## config.mk

```make
export PLATFORM = ihp-sg13g2
export DESIGN_NAME = seq_divider_flat
export DESIGN_NICKNAME = d
export VERILOG_FILES = /design/src/rtl/arith_pkg.sv /design/src/rtl/seq_divider_if.sv /design/src/rtl/div_sub_step.sv /design/src/rtl/seq_divider.sv /design/src/flat_wrapper.sv
export SDC_FILE = /design/constraint.sdc
export NUM_CORES = 1
export LEC_CHECK = 0
export BUFFER_PORTS_ARGS = -buffer_cell sg13g2_buf_4
export CORE_UTILIZATION = 60
export CTS_CLUSTER_SIZE = 4
export DETAILED_ROUTE_END_ITERATION = 10
export GPL_ROUTABILITY_DRIVEN = 0
export HOLD_SLACK_MARGIN = 0.05
export MAX_ROUTING_LAYER = Metal4
export PLACE_DENSITY = 0.88
export RECOVER_POWER = 25
export SYNTH_ARGS = -nofsm -noshare
export SYNTH_HDL_FRONTEND = slang
export SYNTH_SLANG_ARGS = --single-unit
```

## constraint.sdc

```tcl
create_clock -name clk -period 2.16 [get_ports clk]
set_input_delay 0.324 -clock clk [delete_from_list [all_inputs] [get_ports clk]]
set_output_delay 0.324 -clock clk [all_outputs]
set_load 0.1 [all_outputs]
```

## src/rtl/arith_pkg.sv

```systemverilog
// Shared arithmetic-unit definitions: divider state encoding and default operand width.
package arith_pkg;

    localparam int DIV_WIDTH = 4;

    typedef enum logic [1:0] {
        IDLE = 2'd0,
        BUSY = 2'd1,
        DONE = 2'd2
    } div_state_t;

endpackage

```

## src/rtl/seq_divider_if.sv

```systemverilog
// Request/result bundle between the arithmetic unit and the sequential divider.
interface seq_divider_if
    import arith_pkg::*;
#(
    parameter int N = DIV_WIDTH
);

    logic         start;
    logic [N-1:0] dividend;
    logic [N-1:0] divisor;
    logic         ready;
    logic         done;
    logic [N-1:0] quotient;
    logic [N-1:0] remainder;
    logic         div_by_zero;

    modport master (
        output start, dividend, divisor,
        input  ready, done, quotient, remainder, div_by_zero
    );

    modport slave (
        input  start, dividend, divisor,
        output ready, done, quotient, remainder, div_by_zero
    );

endinterface

```

## src/rtl/div_sub_step.sv

```systemverilog
// One restoring-division step: trial subtract of the divisor from the shifted partial remainder.
module div_sub_step
    import arith_pkg::*;
#(
    parameter int N = DIV_WIDTH
) (
    input  logic [N:0]   partial,
    input  logic [N-1:0] divisor,
    output logic [N-1:0] rem_next,
    output logic         q_bit
);

    logic [N:0] trial;

    // The partial remainder is always below twice the divisor, so N+1 bits hold
    // the difference and its MSB is the borrow.
    assign trial    = partial - {1'b0, divisor};
    assign q_bit    = ~trial[N];
    assign rem_next = trial[N] ? partial[N-1:0] : trial[N-1:0];

endmodule

```

## src/rtl/seq_divider.sv

```systemverilog
// Multi-cycle restoring divider, one quotient bit per clock.
// Define DIVIDER_SIGNED_EN for two's-complement operands (magnitude core plus sign fix-up).
module seq_divider
    import arith_pkg::*;
#(
    parameter int N     = DIV_WIDTH,
    parameter int CNT_W = 3
) (
    input logic          clk,
    input logic          rst,
    seq_divider_if.slave bus
);

    div_state_t state, state_next;
    logic              accept;
    logic              zero_div;
    logic [CNT_W-1:0]  cnt;
    logic [N-1:0]      rem;
    logic [N-1:0]      dvd;
    logic [N-1:0]      dsr;
    logic [N-1:0]      quotient_r;
    logic [N-1:0]      remainder_r;
    logic              dz_r;
    logic [N-1:0]      mag_dividend;
    logic [N-1:0]      mag_divisor;
    logic [N-1:0]      rem_next;
    logic              q_bit;
    logic [N-1:0]      q_raw;
    logic [N-1:0]      q_final;
    logic [N-1:0]      r_final;

    assign zero_div = (bus.divisor == '0);

    div_sub_step #(.N(N)) u_step (
        .partial  ({rem, dvd[N-1]}),
        .divisor  (dsr),
        .rem_next (rem_next),
        .q_bit    (q_bit)
    );

    // Quotient bits are shifted into the vacated low end of the dividend register.
    assign q_raw = {dvd[N-2:0], q_bit};

`ifdef DIVIDER_SIGNED_EN
    logic neg_q;
    logic neg_r;

    assign mag_dividend = bus.dividend[N-1] ? -bus.dividend : bus.dividend;
    assign mag_divisor  = bus.divisor[N-1]  ? -bus.divisor  : bus.divisor;
    assign q_final      = neg_q ? -q_raw    : q_raw;
    assign r_final      = neg_r ? -rem_next : rem_next;

    always_ff @(posedge clk or posedge rst) begin
        if (rst) begin
            neg_q <= 1'b0;
            neg_r <= 1'b0;
        end else if (accept) begin
            neg_q <= bus.dividend[N-1] ^ bus.divisor[N-1];
            neg_r <= bus.dividend[N-1];
        end
    end
`else
    assign mag_dividend = bus.dividend;
    assign mag_divisor  = bus.divisor;
    assign q_final      = q_raw;
    assign r_final      = rem_next;
`endif

    always_ff @(posedge clk or posedge rst) begin
        if (rst) state <= IDLE;
        else     state <= state_next;
    end

    always_comb begin
        state_next = state;
        accept     = 1'b0;
        case (state)
            IDLE, DONE: begin
                if (bus.start) begin
                    accept     = 1'b1;
                    state_next = zero_div ? DONE : BUSY;
                end else if (state == DONE) begin
                    state_next = IDLE;
                end
            end
            BUSY: begin
                if (cnt == CNT_W'(1)) state_next = DONE;
            end
            default: state_next = IDLE;
        endcase
    end

    // Results change only when the FSM enters DONE; BUSY leaves the previous ones visible.
    always_ff @(posedge clk or posedge rst) begin
        if (rst) begin
            cnt         <= '0;
            rem         <= '0;
            dvd         <= '0;
            dsr         <= '0;
            quotient_r  <= '0;
            remainder_r <= '0;
            dz_r        <= 1'b0;
        end else if (accept) begin
            if (zero_div) begin
                quotient_r  <= '1;
                remainder_r <= bus.dividend;
                dz_r        <= 1'b1;
            end else begin
                dvd <= mag_dividend;
                dsr <= mag_divisor;
                rem <= '0;
                cnt <= CNT_W'(N);
            end
        end else if (state == BUSY) begin
            dvd <= q_raw;
            rem <= rem_next;
            cnt <= cnt - 1'b1;
            if (cnt == CNT_W'(1)) begin
                quotient_r  <= q_final;
                remainder_r <= r_final;
                dz_r        <= 1'b0;
            end
        end
    end

    assign bus.ready       = (state != BUSY);
    assign bus.done        = (state == DONE);
    assign bus.quotient    = quotient_r;
    assign bus.remainder   = remainder_r;
    assign bus.div_by_zero = dz_r;

endmodule

```

## src/flat_wrapper.sv

```systemverilog
// flat-port wrapper written by rule: the top's interface ports become plain ports
module seq_divider_flat import arith_pkg::*;
#(
    parameter int N     = DIV_WIDTH,
    parameter int CNT_W = 3
)
  (clk, rst, bus_start, bus_dividend, bus_divisor, bus_ready, bus_done, bus_quotient, bus_remainder, bus_div_by_zero);
  seq_divider_if #(.N(N)) bus_i ();
  input logic clk;
  input logic rst;
  input wire logic [$bits(bus_i.start)-1:0] bus_start;
  input wire logic [$bits(bus_i.dividend)-1:0] bus_dividend;
  input wire logic [$bits(bus_i.divisor)-1:0] bus_divisor;
  output wire logic [$bits(bus_i.ready)-1:0] bus_ready;
  output wire logic [$bits(bus_i.done)-1:0] bus_done;
  output wire logic [$bits(bus_i.quotient)-1:0] bus_quotient;
  output wire logic [$bits(bus_i.remainder)-1:0] bus_remainder;
  output wire logic [$bits(bus_i.div_by_zero)-1:0] bus_div_by_zero;
  assign bus_i.start = bus_start;
  assign bus_i.dividend = bus_dividend;
  assign bus_i.divisor = bus_divisor;
  assign bus_ready = bus_i.ready;
  assign bus_done = bus_i.done;
  assign bus_quotient = bus_i.quotient;
  assign bus_remainder = bus_i.remainder;
  assign bus_div_by_zero = bus_i.div_by_zero;
  seq_divider #(.N(N), .CNT_W(CNT_W)) u_core (.clk(clk), .rst(rst), .bus(bus_i));
endmodule
```

After elaboration in Yosys (flattened, before gate mapping)
Index checks and enable logic that the tools add are counted.
W data, S select, Z words.
{ "op_classes": {"n_mux": 29, "add_sub_neg": 2, "bitwise": 2, "reduce_logical": 9, "eq_ne": 8} }
{ "ops": {"columns": ["op", "n"], "rows": [
  ["$mux W4", 15],
  ["$mux W3", 3],
  ["$mux W2", 4],
  ["$mux W1", 6],
  ["$reduce_and A2 Y1", 3],
  ["$sub A5 B4 Y5", 1],
  ["$logic_not A4 Y1", 1],
  ["$ne A2 B1 Y1 const B", 2],
  ["$ne A2 B2 Y1 const B", 2],
  ["$pmux W2 S2", 1],
  ["$reduce_bool A2 Y1", 2],
  ["$eq A3 B1 Y1 const B", 1],
  ["$ne A3 B3 Y1 const B", 1],
  ["$reduce_and A3 Y1", 1],
  ["$sub A3 B1 Y3 const B", 1],
  ["$eq A2 B1 Y1 const B", 1],
  ["$eq A2 B2 Y1 const B", 1],
  ["$logic_not A2 Y1", 1],
  ["$not A1 Y1", 2],
  ["$reduce_or A2 Y1", 1]
]} }
{ "word_totals": {"in_bits": 11, "elab_cells": 58, "out_inout_bits": 11, "register_bits": 26} }

Longest topological paths before layout
Gate-level depths: netlist (run 1).
{ "depth": {"depth_word": 5, "depth_mapped": 9, "depth_no_buf": 8} }

Cells and area by module
From an unflattened synthesis (run 1), not the netlist that was laid out.
{ "hier_totals": {"cells_unflattened": 150, "area_unflattened_um2": 2476.3} }
{ "by_module_without_submodules": {"columns": ["mod", "seq_area_each_um2", "cells_per_inst", "area_each_um2", "instances"], "rows": [
  ["seq_divider", 1273.7, 111, 2080.8, 1],
  ["div_sub_step", 0.0, 39, 395.5, 1]
]} }

Least setup slack after synthesis (run 1)
No wires, ideal clock.
{ "synth_path": {"path_type": "register to register", "from": "register u_core.state[0]", "to": "register u_core.remainder_r[0], in the netlist u_core.bus.remainder[0]", "n_path_buf": 1, "required_ps": 2040, "synth_period_minus_slack_ps": 1478, "setup_slack_ps": 682, "path_stages_with_launch": 9, "setup_ps": 120, "arrival_ps": 1358, "cell_sequence": "dfrbpq_1 nor2b_2 inv_1 or4_1 and2_1 buf_2 a21oi_1 nand3_1 nand3_1"} }
{ "synth_via": {"elab_chain_cells": 5, "elab_cells_between_ends": 10, "cone_classes": "eq/ne: 3; mux: 2; reduce/logical: 5"} }
{ "synth_lines": {"columns": ["item", "line", "text"], "rows": [
  ["start, declared", "seq_divider.sv:14", "div_state_t state, state_next;"],
  ["start signal, assigned", "seq_divider.sv:71", "else state <= state_next;"],
  ["$eq A2 B2 Y1 or $logic_not A2 Y1 (tied branches)", "seq_divider.sv:77", "case (state)"],
  ["$reduce_or A2 Y1", "seq_divider.sv:77", null],
  ["$mux W1", "seq_divider.sv:77", null],
  ["$ne A2 B2 Y1 (no line) or $reduce_bool A2 Y1 (tied branches)", null, null],
  ["$reduce_and A3 Y1 (no line)", null, null],
  ["end signal, assigned", "seq_divider.sv:106", "remainder_r <= bus.dividend;"],
  ["end signal, assigned", "seq_divider.sv:120", "remainder_r <= r_final;"],
  ["end, declared", "seq_divider.sv:22", "logic [N-1:0] remainder_r;"]
]} }
Several ways; a longest one is shown, not always the timed one.
A chain may end at the register's enable or synchronous reset.

Final worst setup path (run 1)
{ "layout_path": {"from": "register u_core.rem[0]", "to": "register u_core.remainder_r[2], in the netlist u_core.bus.remainder[2]"} }
{ "layout_via": {"elab_chain_cells": 5} }
{ "layout_lines": {"columns": ["item", "line", "text"], "rows": [
  ["start, declared", "seq_divider.sv:18", "logic [N-1:0] rem;"],
  ["start signal, assigned", "seq_divider.sv:116", "rem <= rem_next;"],
  ["$sub A5 B4 Y5", "div_sub_step.sv:17", "assign trial = partial - {1'b0, divisor};"],
  ["$mux W4", "div_sub_step.sv:19", "assign rem_next = trial[N] ? partial[N-1:0] : trial[N-1:0];"],
  ["$mux W4", "seq_divider.sv:118", "if (cnt == CNT_W'(1)) begin"],
  ["$mux W4", "seq_divider.sv:114", "end else if (state == BUSY) begin"],
  ["$mux W4", "seq_divider.sv:103", "end else if (accept) begin"]
]} }
No other way between the ends. The select of a mux whose other input is x is not followed.

==> out/qor.tcl, run 1 <==
set qor(ys_seq_area_share_pct) 47.6
set qor(synth_flop_type) {dfrbpq_1}
set qor(number_of_global_route_vias_before_repair) 1295
set qor(tritoncts) {built}
set qor(ys_top_cells_by_count) {26 x dfrbpq_1, 16 x a21oi_1, 16 x inv_1}
set qor(largest_net_degree_at_the_start_of_global_routing) 9
set qor(power_per_cell_area_nw_per_um2) 812
set qor(io_buffers) 21
set qor(area_growth_pct) 14.0
set qor(cts_resized) 0
set qor(vias_per_cell) 6.26
set qor(ant_nets) 0
set qor(hold_viol) 0
set qor(critPathLaunchType) {flop}
set qor(layout-drive-gt1-share_pct) 16.4
set qor(synth.top_cell.area_share_pct) 47.6
set qor(tritoncts.num_buffers) 5
set qor(synth_top_area_cells) {dfrbpq_1 48%, mux2_1 6.1%, a21oi_1 5.4%}
set qor(place.detailed.hpwl_um) 3780
set qor(clock_sink_count) 26
set qor(synth_cell_types) 26
set qor(clock_tree.root_cell) {buf_2}
set qor(cap_violations) 0
set qor(report.final.setup_viol) 0
set qor(fp.dieW_um) 102
set qor(synth-warning-count) 1
set qor(clkLatencyLatePin_ns) 0.20
set qor(nNetsFinal) 212
set qor(synth_fp_nets) 181
set qor(drt_iter0_drc) 116
set qor(fin_worst_skew_ns) 0.00334
set qor(placeableCoreArea_um2) 4260
set qor(p_leak_nw) 94.5
set qor(grt_util_all_layers_pct) 9.35
set qor(worst-endpoint-required_ns) 2.26
set qor(holdBufCountCts) 0
set qor(die_footprint_um2) 10400
set qor(finalMaxSlewViolations) 0
set qor(vias) 1258
set qor(postRouteWirelength_um) 4690
set qor(fin_cells) 201
set qor(grt_first_pass_wirelength_um) 7800
set qor(synth.cell_area_um2) 2680
set qor(timing.max_slew.rel_slack_pct) 83.9
set qor(critical_path.max_fanout) 7
set qor(num_antenna_cells) 0
set qor(tns_ns) 0
set qor(max_clock_freq_mhz) 652
set qor(overflow) 0
set qor(cts_max_path_buffers) 2
set qor(synthesis.area_per_instance_um2) 15.7
set qor(rsz_0062_raised_after_global_routing) {no}
set qor(initial_utilization_pct) 62.9
set qor(die_h_um) 102
set qor(worstHoldPathType) {flop to flop}
set qor(place.detailed.instances) 194
set qor(cts_post_setup_buffers_inserted) 0
set qor(tapCellCount) 0
set qor(synth-seq-cells) 26
set qor(power_mw) 2.48
set qor(setup.worst_path.class) {flop to flop}
set qor(layout_worst_path_cycle_share_pct) 71.0
set qor(leading_cell_type_by_number_of_instances_after_synthesis) {dfrbpq_1}
set qor(arrival_ns) 1.63
set qor(number_of_antenna_violations_at_the_first_check_in_global_routing) 0
set qor(tightestPinTransition_ns) 0.404
set qor(ioPinCount) 22
set qor(power.ir.vdd_worst_uv) 7450
set qor(routedWlPerCell_um) 23.3
set qor(endpoint_kind) {flop}
set qor(first_pass_iteration_count_of_the_detailed_router) 4
set qor(syn_inst) 170
set qor(outcome) {complete, no violations}
set qor(drc_violation_count_after_routing) 0
set qor(rows) 17
set qor(finalWorstPathRequiredPeriod_ns) 1.53
set qor(clkSlewWorstSetupHoldPaths_ns) 0.07
set qor(cts_max_level) 2
set qor(yosys.area.top_type) {dfrbpq_1}
set qor(drv_fanout) 0
## through the flow
step	hold slack (ns)	instance area, um2	utilization [%]	setup slack (ns)
floorplan	0.260	2680	-	0.682
global placement	0.274	3000	70.4	0.474
detailed placement	0.274	3000	70.4	0.506
CTS	0.294	3050	71.7	0.642
global route	0.286	3050	71.7	0.528
finish	0.297	3050	71.7	0.627
## sequential cells by signal, summed over array words and instances (netlist names)
register / cells
u_core.bus.quotient: 4
u_core.bus.remainder: 4
u_core.dsr: 4
u_core.dvd: 4
u_core.rem: 4
u_core.cnt: 3
u_core.state: 2
u_core.bus.div_by_zero: 1
## cells by family (layout without fill, tap and decap cells)
kind of cell    Yosys count  in the layout  synth area share (%)
compound gates           40             40                  14.7
mux                      11             11                  7.59
simple gates             66             66                  22.2
flops                    26             26                  47.6
buf+inv                  22             53                  5.15
xor+xnor                  5              5                  2.71
## layer usage
metal | wire (um) | share of wire, % | GRT usage, %
Metal2 | 2630 | 56 | 18.6
Metal3 | 1910 | 41 | 9.39
Metal4 | 151 | 3.2 | 0.0939
Metal5 | 0 | 0 | -
## placed cells by master (no fill, tap or decap), drive strengths merged
master       instances
a21o                 5
a21oi               16
a22oi                7
and2                 4
buf                 34
dfrbpq              26
dlygate4sd2          1
inv                 18
mux2                11
nand2               15
nand2b               9
nand3                5
nand3b               2
nor2                14
nor2b                8
nor3                 4
nor4                 2
o21ai               12
or3                  2
or4                  1
xnor2                4
xor2                 1
## cell type report
cell class / instances / area, um2
timing repair buffer: 30 / 370
clock inverter: 2 / 10.9
fill: 197 / 1200
multi-input combinational: 122 / 1260
clock buffer: 5 / 45.4
sequential: 26 / 1270
inverter: 16 / 87.1
## power breakdown
group	internal [mW]	switching, mW
Combinational	0.505	0.748
Clock	0.0494	0.0968
Sequential	0.954	0.123
## worst paths after layout
kind                       slack, ns     startpoint  cells after the start                       to
max                             0.63  u_core.rem[0]                      6  u_core.bus.remainder[2]
min                             0.30  u_core.dvd[0]                      2            u_core.dvd[0]
max reg2reg                     0.63  u_core.rem[0]                      6  u_core.bus.remainder[2]
min reg2reg                     0.30  u_core.dvd[0]                      2            u_core.dvd[0]
max in group asynchronous       1.25            rst                      3            u_core.cnt[2]
min in group asynchronous       0.62            rst                      2  u_core.bus.remainder[0]
## critical path: stages, from the launching register on
cell	delay (ns)
dfrbpq_1	0.26
nor2b_1	0.15
a21o_1	0.11
mux2_1	0.18
nor4_2	0.37
mux2_1	0.24
a21o_1	0.11
Power figures use the tool's default switching activity.
==> run 2, diff against run 1 <==
--- a/config.mk
+++ b/config.mk
@@ -5,14 +5,15 @@
 export SDC_FILE = /design/constraint.sdc
 export NUM_CORES = 1
 export LEC_CHECK = 0
+export ABC_AREA = 1
 export BUFFER_PORTS_ARGS = -buffer_cell sg13g2_buf_4
-export CORE_UTILIZATION = 60
+export CORE_UTILIZATION = 56
 export CTS_CLUSTER_SIZE = 4
 export DETAILED_ROUTE_END_ITERATION = 10
 export GPL_ROUTABILITY_DRIVEN = 0
 export HOLD_SLACK_MARGIN = 0.05
 export MAX_ROUTING_LAYER = Metal4
-export PLACE_DENSITY = 0.88
+export PLACE_DENSITY = 0.84
 export RECOVER_POWER = 25
 export SYNTH_ARGS = -nofsm -noshare
 export SYNTH_HDL_FRONTEND = slang
==> constraint.sdc (replaced) <==
create_clock -name clk -period 1.5 [get_ports clk]
set_input_delay 0.225 -clock clk [delete_from_list [all_inputs] [get_ports clk]]
set_output_delay 0.225 -clock clk [all_outputs]
set_load 0.1 [all_outputs]
==> run 2 against run 1 <==
Net effect: flip-flop and latch count stayed put; register-to-register slack worse by 0.52 ns; clock-buffer cell count stayed put; setup slack worse by 0.52 ns; critical path type unchanged; largest cell class unchanged; largest power group unchanged.
==> out/qor.tcl, run 2 <==
set qor(outcome) {complete, no violations} ;# unchanged
set qor(drt_iter0_drc) 34 ;# was 116
set qor(cpMostUsedCell) {nand2_2}
set qor(tightestPinTransition_ns) 0.293 ;# was 0.404 ns
set qor(critical_path.max_fanout) 5 ;# was 7
set qor(synth_fp_nets) 163 ;# was 181
set qor(clock_tree.root_cell) {buf_2} ;# unchanged
set qor(synth-warning-count) 1 ;# unchanged
set qor(area_growth_pct) 18.6 ;# was 14.0%
set qor(synth.cell_area_um2) 2380 ;# was 2680 um2
set qor(layout.cells.most_common) {dfrbpq_1} ;# unchanged
set qor(setup.worst_path.class) {flop to flop} ;# unchanged
set qor(tritoncts.num_buffers) 5 ;# unchanged
set qor(postRouteWirelength_um) 4090 ;# was 4690 um
set qor(initial_utilization_pct) 60.6 ;# was 62.9%
set qor(cap_violations) 0 ;# unchanged
set qor(io_buffers) 21 ;# unchanged
set qor(ys_seq_area_share_pct) 53.6 ;# was 47.6%
set qor(post_synth_and_or_nand_nor_area_fraction_pct) 24.9 ;# was 22.2%
set qor(die_footprint_um2) 10000 ;# was 10400 um2
set qor(grt_first_pass_wirelength_um) 6600 ;# was 7800 um
set qor(syn_inst) 152 ;# was 170
set qor(clkSlewWorstSetupHoldPaths_ns) 0.07 ;# about the same
set qor(report.final.setup_viol) 0 ;# unchanged
set qor(layout_common_cells) {26 x dfrbpq_1, 25 x nand2_1, 22 x inv_1} ;# was 26 x dfrbpq_1, 20 x buf_4, 18 x inv_1
set qor(fin_worst_skew_ns) 0.00329 ;# was 0.00334 ns
set qor(share_of_the_synthesized_area_in_compound_gates_ao_oa_aoi_oai_pct) 10.3 ;# was 14.7%
set qor(worstHoldPathType) {input pin to flop} ;# was flop to flop
set qor(synthXorXnorAreaFrac_pct) 3.67 ;# was 2.71%
set qor(synth-seq-cells) 26 ;# unchanged
set qor(timing.max_slew.rel_slack_pct) 88.3 ;# was 83.9%
set qor(cts_max_path_buffers) 2 ;# unchanged
set qor(layout_worst_path_cycle_share_pct) 92.5 ;# was 71.0%
set qor(synth.area.mux_share_pct) 1.53 ;# was 7.59%
set qor(overflow) 0 ;# unchanged
set qor(ant_nets) 0 ;# unchanged
set qor(tns_ns) 0 ;# unchanged
set qor(drc_violation_count_after_routing) 0 ;# unchanged
set qor(first_pass_iteration_count_of_the_detailed_router) 4 ;# unchanged
set qor(ioPinCount) 22 ;# unchanged
set qor(placeableCoreArea_um2) 3920 ;# was 4260 um2
set qor(cp_cell_sequence) {nor2_2, o21ai_1, nand2_2, nand2_2, nand2_2, nand2_2, xnor2_1, buf_1, nand3_1, nand2_2, nand2_1, o21ai_1} ;# was nor2b_1, a21o_1, mux2_1, nor4_2, mux2_1, a21o_1
set qor(rows) 16 ;# was 17
set qor(synth_comb_area_leader) {simple AND/OR/NAND/NOR gates} ;# unchanged
set qor(synthesis.area_per_instance_um2) 15.6 ;# was 15.7 um2
set qor(arrival_ns) 1.47 ;# was 1.63 ns
set qor(rsz_0062_raised_after_global_routing) {no} ;# unchanged
set qor(highest_delay_cell_along_the_critical_path) {dfrbpq_1} ;# was nor4_2
set qor(number_of_antenna_violations_at_the_first_check_in_global_routing) 0 ;# unchanged
set qor(p_leak_nw) 86.9 ;# was 94.5 nW
set qor(endpoint_kind) {flop} ;# unchanged
set qor(cts_max_level) 2 ;# unchanged
set qor(critPathLaunchType) {flop} ;# unchanged
set qor(timing.critical_path.slowest_cell_delay_ns) 0.25 ;# was 0.37 ns
set qor(power_mw) 3.48 ;# was 2.48 mW
set qor(vias_per_cell) 5.60 ;# was 6.26
set qor(place.detailed.hpwl_um) 3320 ;# was 3780 um
set qor(clock_sink_count) 26 ;# unchanged
set qor(fin_hold_ws_ns) 0.195 ;# was 0.297 ns
set qor(number_of_global_route_vias_before_repair) 1097 ;# was 1295
set qor(timing.reg2reg.setup_slack_ns) 0.11 ;# was 0.63 ns
set qor(finalMaxSlewViolations) 0 ;# unchanged
set qor(vias) 1069 ;# was 1258
set qor(grt_util_all_layers_pct) 8.51 ;# was 9.35%
set qor(power_per_cell_area_nw_per_um2) 1230 ;# was 812 nW/um2
set qor(tapCellCount) 0 ;# unchanged
set qor(tritoncts) {built} ;# unchanged
set qor(layout-drive-gt1-share_pct) 24.1 ;# was 16.4%
set qor(fp.dieW_um) 100 ;# was 102 um
set qor(hold_viol) 0 ;# unchanged
set qor(power.ir.vdd_worst_uv) 13200 ;# was 7450 uV
set qor(timing.critical_path.max_delay_family) {simple AND/OR/NAND/NOR gates} ;# unchanged
set qor(postLayoutSetupSlackWorst_ns) 0.112 ;# was 0.627 ns
set qor(largest_net_degree_at_the_start_of_global_routing) 9 ;# unchanged
set qor(ys_top_cells_by_count) {26 x dfrbpq_1, 25 x nand2_1, 20 x inv_1} ;# was 26 x dfrbpq_1, 16 x a21oi_1, 16 x inv_1
set qor(synth_top_area_cells) {dfrbpq_1 54%, nand2_1 7.6%, o21ai_1 5.7%} ;# was dfrbpq_1 48%, mux2_1 6.1%, a21oi_1 5.4%
set qor(crit_buf_inv) 1 ;# was 0
set qor(clkLatencyLatePin_ns) 0.20 ;# about the same
set qor(yosys.area.top_type) {dfrbpq_1} ;# unchanged
set qor(max_clock_freq_mhz) 721 ;# was 652 MHz
set qor(drv_fanout) 0 ;# unchanged
set qor(routedWlPerCell_um) 21.4 ;# was 23.3 um
set qor(die_h_um) 100 ;# was 102 um
set qor(leading_cell_type_by_number_of_instances_after_synthesis) {dfrbpq_1} ;# unchanged
set qor(num_antenna_cells) 0 ;# unchanged
set qor(worst-endpoint-required_ns) 1.58 ;# was 2.26 ns
set qor(synth_flop_type) {dfrbpq_1} ;# unchanged
set qor(cts_resized) 0 ;# unchanged
set qor(synth_cell_types) 22 ;# was 26
set qor(finalWorstPathRequiredPeriod_ns) 1.39 ;# was 1.53 ns
set qor(nNetsFinal) 202 ;# was 212
set qor(holdBufCountCts) 0 ;# unchanged
set qor(synth.top_cell.area_share_pct) 53.6 ;# was 47.6%
set qor(pre_cts_ws_ns) 0.148 ;# was 0.506 ns
run 2: cell count changes in the layout (fill, tap and decap cells not counted), sizes merged, moves of 4 or more:
cell    change
mux2        -9
nor2b       -7
a22oi       -4
a21o        -4
nand2b      -7
nor2        +5
nand2      +20
inv         +7
a21oi       -9
and2        -4
run 2: kinds of logic (layout without fill, tap and decap cells):
family                 count (synthesis)  in the layout
AO/OA/AOI/OAI                         26             26
AND/OR/NAND/NOR                       68             68
buffers and inverters                 24             63
XOR/XNOR                               6              6
multiplexers                           2              2
flip-flops                            26             26
run 2: through the flow:
| step | std cells | cell area [um2] | utilization, % |
|---|---|---|---|
| 6_report | 191 | 2820 | 71.9 |
| 5_1_grt | 191 | 2820 | 71.9 |
| 4_1_cts | 188 | 2810 | 71.7 |
| 3_5_place_dp | 181 | 2750 | 70.3 |
| 3_3_place_gp | 181 | 2750 | 70.3 |
| 2_1_floorplan | 152 | 2380 | - |
run 2: path summary, 6_finish.rpt:
check	cells past startpoint	to	startpoint
max	12	u_core.rem[2]	u_core.rem[0]
min	3	u_core.dsr[0]	bus_divisor[0]
max reg2reg	12	u_core.rem[2]	u_core.rem[0]
min reg2reg	2	u_core.bus.quotient[3]	u_core.bus.quotient[3]
max in group asynchronous	4	u_core.dsr[3]	rst
min in group asynchronous	2	u_core.bus.quotient[1]	rst
run 2: layout make-up:
cell class                      instances  area (um2)
Sequential cell                        26        1270
Timing Repair Buffer                   33         392
Clock inverter                          2        10.9
Multi-Input combinational cell        102         960
Inverter                               23         134
Clock buffer                            5        45.4
Fill cell                             178        1100
run 2: timing repair:
action | CTS | global route
endpoints found under the setup margin | 0 | 1
endpoints found under the hold margin | 0 | 0
setup buffers | 0 | 3
run 2: power breakdown:
group	total (mW)	internal, mW	switching [mW]
registers	1.53	1.40	0.136
logic	1.74	0.580	1.16
clock network	0.208	0.0710	0.137
run 2: worst reg2reg max path, delay by kind of cell (launching register included):
family                    cells  stage delay, ns
and+or+nand+nor               8            0.49
AOI/OAI and AO/OA             2            0.19
buffers and inverters         1            0.13
DFF                           1            0.25
xor gates and xnor gates      1            0.20
run 2: routing by layer:
| layer | up-vias | GRT usage [%] | wire length, um |
|---|---|---|---|
| Metal1 | 584 | - | - |
| Metal2 | 475 | 16.2 | 2380 |
| Metal3 | 10 | 9.16 | 1670 |
| Metal4 | 0 | 0 | 34 |
| Metal5 | - | - | 0 |
==> run 3, diff against run 2 <==
--- a/config.mk
+++ b/config.mk
@@ -7,13 +7,13 @@
 export LEC_CHECK = 0
 export ABC_AREA = 1
 export BUFFER_PORTS_ARGS = -buffer_cell sg13g2_buf_4
-export CORE_UTILIZATION = 56
+export CORE_UTILIZATION = 60
 export CTS_CLUSTER_SIZE = 4
 export DETAILED_ROUTE_END_ITERATION = 10
 export GPL_ROUTABILITY_DRIVEN = 0
 export HOLD_SLACK_MARGIN = 0.05
 export MAX_ROUTING_LAYER = Metal4
-export PLACE_DENSITY = 0.84
+export PLACE_DENSITY = 0.89
 export RECOVER_POWER = 25
 export SYNTH_ARGS = -nofsm -noshare
 export SYNTH_HDL_FRONTEND = slang
==> constraint.sdc (replaced) <==
create_clock -name clk -period 1.6 [get_ports clk]
set_input_delay 0.24 -clock clk [delete_from_list [all_inputs] [get_ports clk]]
set_output_delay 0.24 -clock clk [all_outputs]
set_load 0.1 [all_outputs]
==> run 3 against run 2 <==
Net effect: sequential share of layout area grew 0.23 points; cell count shrank 1.0%; clock skew grew 0.0030 ns; critical endpoint is now u_core.rem[1]; largest cell class unchanged.
==> out/qor.tcl, run 3 (same netlist as run 2, synthesis figures left out) <==
set qor(setup.worst_path.class) {flop to flop} ;# unchanged
set qor(final-seq-area_um2) 1270 ;# unchanged
set qor(p_int_mw) 1.89 ;# was 2.05 mW
set qor(overflow) 0 ;# unchanged
set qor(routedWlPerCell_um) 21.9 ;# was 21.4 um
set qor(report.final.setup_viol) 0 ;# unchanged
set qor(timing.max_slew.rel_slack_pct) 89.3 ;# was 88.3%
set qor(cts_max_level) 2 ;# unchanged
set qor(layout_worst_path_cycle_share_pct) 84.5 ;# was 92.5%
set qor(critPathLaunchType) {flop} ;# unchanged
set qor(endpoint_kind) {flop} ;# unchanged
set qor(layout_common_cells) {26 x dfrbpq_1, 25 x nand2_1, 22 x inv_1} ;# unchanged
set qor(clock_sink_count) 26 ;# unchanged
set qor(fp.dieW_um) 97.9 ;# was 100 um
set qor(grt_first_pass_wirelength_um) 7000 ;# was 6600 um
set qor(initial_utilization_pct) 62.9 ;# was 60.6%
set qor(number_of_antenna_violations_at_the_first_check_in_global_routing) 0 ;# unchanged
set qor(finalWorstPathRequiredPeriod_ns) 1.35 ;# was 1.39 ns
set qor(drc_violation_count_after_routing) 0 ;# unchanged
set qor(arrival_ns) 1.43 ;# was 1.47 ns
set qor(pwr-share-clk_pct) 6.2 ;# was 6.0%
set qor(max_clock_freq_mhz) 740 ;# was 721 MHz
set qor(p_leak_nw) 79.2 ;# was 86.9 nW
set qor(outcome) {complete, no violations} ;# unchanged
set qor(clkSlewWorstSetupHoldPaths_ns) 0.07 ;# about the same
set qor(largest_net_degree_at_the_start_of_global_routing) 9 ;# unchanged
set qor(area_growth_pct) 18.0 ;# was 18.6%
set qor(drv_fanout) 0 ;# unchanged
set qor(die_h_um) 97.9 ;# was 100 um
set qor(worstHoldPathType) {input pin to flop} ;# unchanged
set qor(first_pass_iteration_count_of_the_detailed_router) 4 ;# unchanged
set qor(holdBufCountCts) 0 ;# unchanged
set qor(hold_viol) 0 ;# unchanged
set qor(worst-endpoint-required_ns) 1.68 ;# was 1.58 ns
set qor(nNetsFinal) 200 ;# was 202
set qor(clock_tree.root_cell) {buf_2} ;# unchanged
set qor(drt_iter0_drc) 65 ;# was 34
set qor(postRouteWirelength_um) 4130 ;# was 4090 um
set qor(cts_post_setup_buffers_inserted) 0 ;# unchanged
set qor(fin_worst_skew_ns) 0.00632 ;# was 0.00329 ns
set qor(ant_nets) 0 ;# unchanged
set qor(grt_util_all_layers_pct) 9.42 ;# was 8.51%
set qor(rows) 16 ;# unchanged
set qor(io_buffers) 21 ;# unchanged
set qor(pre_cts_ws_ns) 0.300 ;# was 0.148 ns
set qor(die_footprint_um2) 9590 ;# was 10000 um2
set qor(tritoncts) {built} ;# unchanged
set qor(pwr-share-seq_pct) 44.7 ;# was 44.1%
set qor(cts_resized) 0 ;# unchanged
set qor(tapCellCount) 0 ;# unchanged
set qor(power.ir.vdd_worst_uv) 11600 ;# was 13200 uV
set qor(cap_violations) 0 ;# unchanged
set qor(postLayoutSetupSlackWorst_ns) 0.248 ;# was 0.112 ns
set qor(vias) 1063 ;# was 1069
set qor(layout-drive-gt1-share_pct) 24.3 ;# was 24.1%
set qor(ioPinCount) 22 ;# unchanged
set qor(place.detailed.hpwl_um) 3400 ;# was 3320 um
set qor(switching_share_pct) 41.4 ;# was 41.1%
set qor(power_per_cell_area_nw_per_um2) 1150 ;# was 1230 nW/um2
set qor(placeableCoreArea_um2) 3770 ;# was 3920 um2
set qor(power_frac_comb_pct) 49.2 ;# was 49.9%
set qor(rsz_0062_raised_after_global_routing) {no} ;# unchanged
set qor(fillers) 172 ;# was 178
set qor(tightestPinTransition_ns) 0.270 ;# was 0.293 ns
set qor(tritoncts.num_buffers) 5 ;# unchanged
set qor(layout.cells.most_common) {dfrbpq_1} ;# unchanged
set qor(num_antenna_cells) 0 ;# unchanged
set qor(cts_max_path_buffers) 2 ;# unchanged
set qor(clkLatencyLatePin_ns) 0.21 ;# was 0.20 ns
set qor(area_of_the_multi_input_gates_um2) 960 ;# unchanged
set qor(number_of_global_route_vias_before_repair) 1175 ;# was 1097
set qor(tns_ns) 0 ;# unchanged
set qor(finalMaxSlewViolations) 0 ;# unchanged
set qor(critical_path.max_fanout) 5 ;# unchanged
set qor(power.switching_mw) 1.33 ;# was 1.43 mW
set qor(vias_per_cell) 5.62 ;# was 5.60
[run 3: cell count changes in the layout (fill, tap and decap cells not counted)]
| cell | change |
|---|---|
| buf_1 | -2 |
[run 3: layout make-up]
cell class	count	share of cell area [%]
flip-flops and latches	26	45.5
multi-input cells	102	34.3
repair buffers	31	13.5
inverters	23	4.79
clock buffers	5	1.62
clock inverters	2	0.389
[run 3: power groups by stage]
stage          logic [mW]  registers, mW  clock network [mW]
6_report             1.58           1.44               0.198
3_5_place_dp         1.58           1.46                   0
2_1_floorplan       0.853           1.77                   0
5_1_grt              1.73           1.46               0.229
3_3_place_gp         1.52           1.44                   0
4_1_cts              1.59           1.44               0.205
[run 3: per-stage QoR]
step	total power, mW	cell area, um2	cells	util, %	hold WS, ns
after CTS	3.23	2800	189	74.2	0.189
after detailed placement	3.03	2750	182	72.7	0.287
after floorplan	2.62	2380	152	-	0.271
after global routing	3.42	2800	189	74.2	0.176
final	3.22	2800	189	74.2	0.194
after global placement	2.96	2750	182	72.7	0.284
[run 3: critical path: stages (launching register included)]
cell	delay, ns
dfrbpq_1	0.24
inv_4	0.04
nor2_2	0.06
o21ai_1	0.11
nand2_2	0.05
nand2_2	0.06
nand2_2	0.04
nand2_2	0.06
xnor2_1	0.19
nor2_2	0.13
nand2_1	0.08
nand2_2	0.05
nand2_1	0.05
o21ai_1	0.05
[run 3: path summary, 6_finish.rpt]
kind | start | end | slack (ns) | cells after the start
setup / recovery | u_core.dsr[0] | u_core.rem[1] | 0.25 | 13
hold / removal | bus_divisor[1] | u_core.dsr[1] | 0.19 | 3
setup reg to reg | u_core.dsr[0] | u_core.rem[1] | 0.25 | 13
hold reg to reg | u_core.bus.quotient[2] | u_core.bus.quotient[2] | 0.30 | 2
max in group asynchronous | rst | u_core.rem[1] | 0.86 | 3
min in group asynchronous | rst | u_core.cnt[0] | 0.45 | 2
[run 3: layer usage]
metal	track usage, %	routed length [um]	vias up
Metal1	-	-	576
Metal2	18.5	2370	466
Metal3	9.52	1640	21
Metal4	0.210	122	0
Metal5	-	0	-
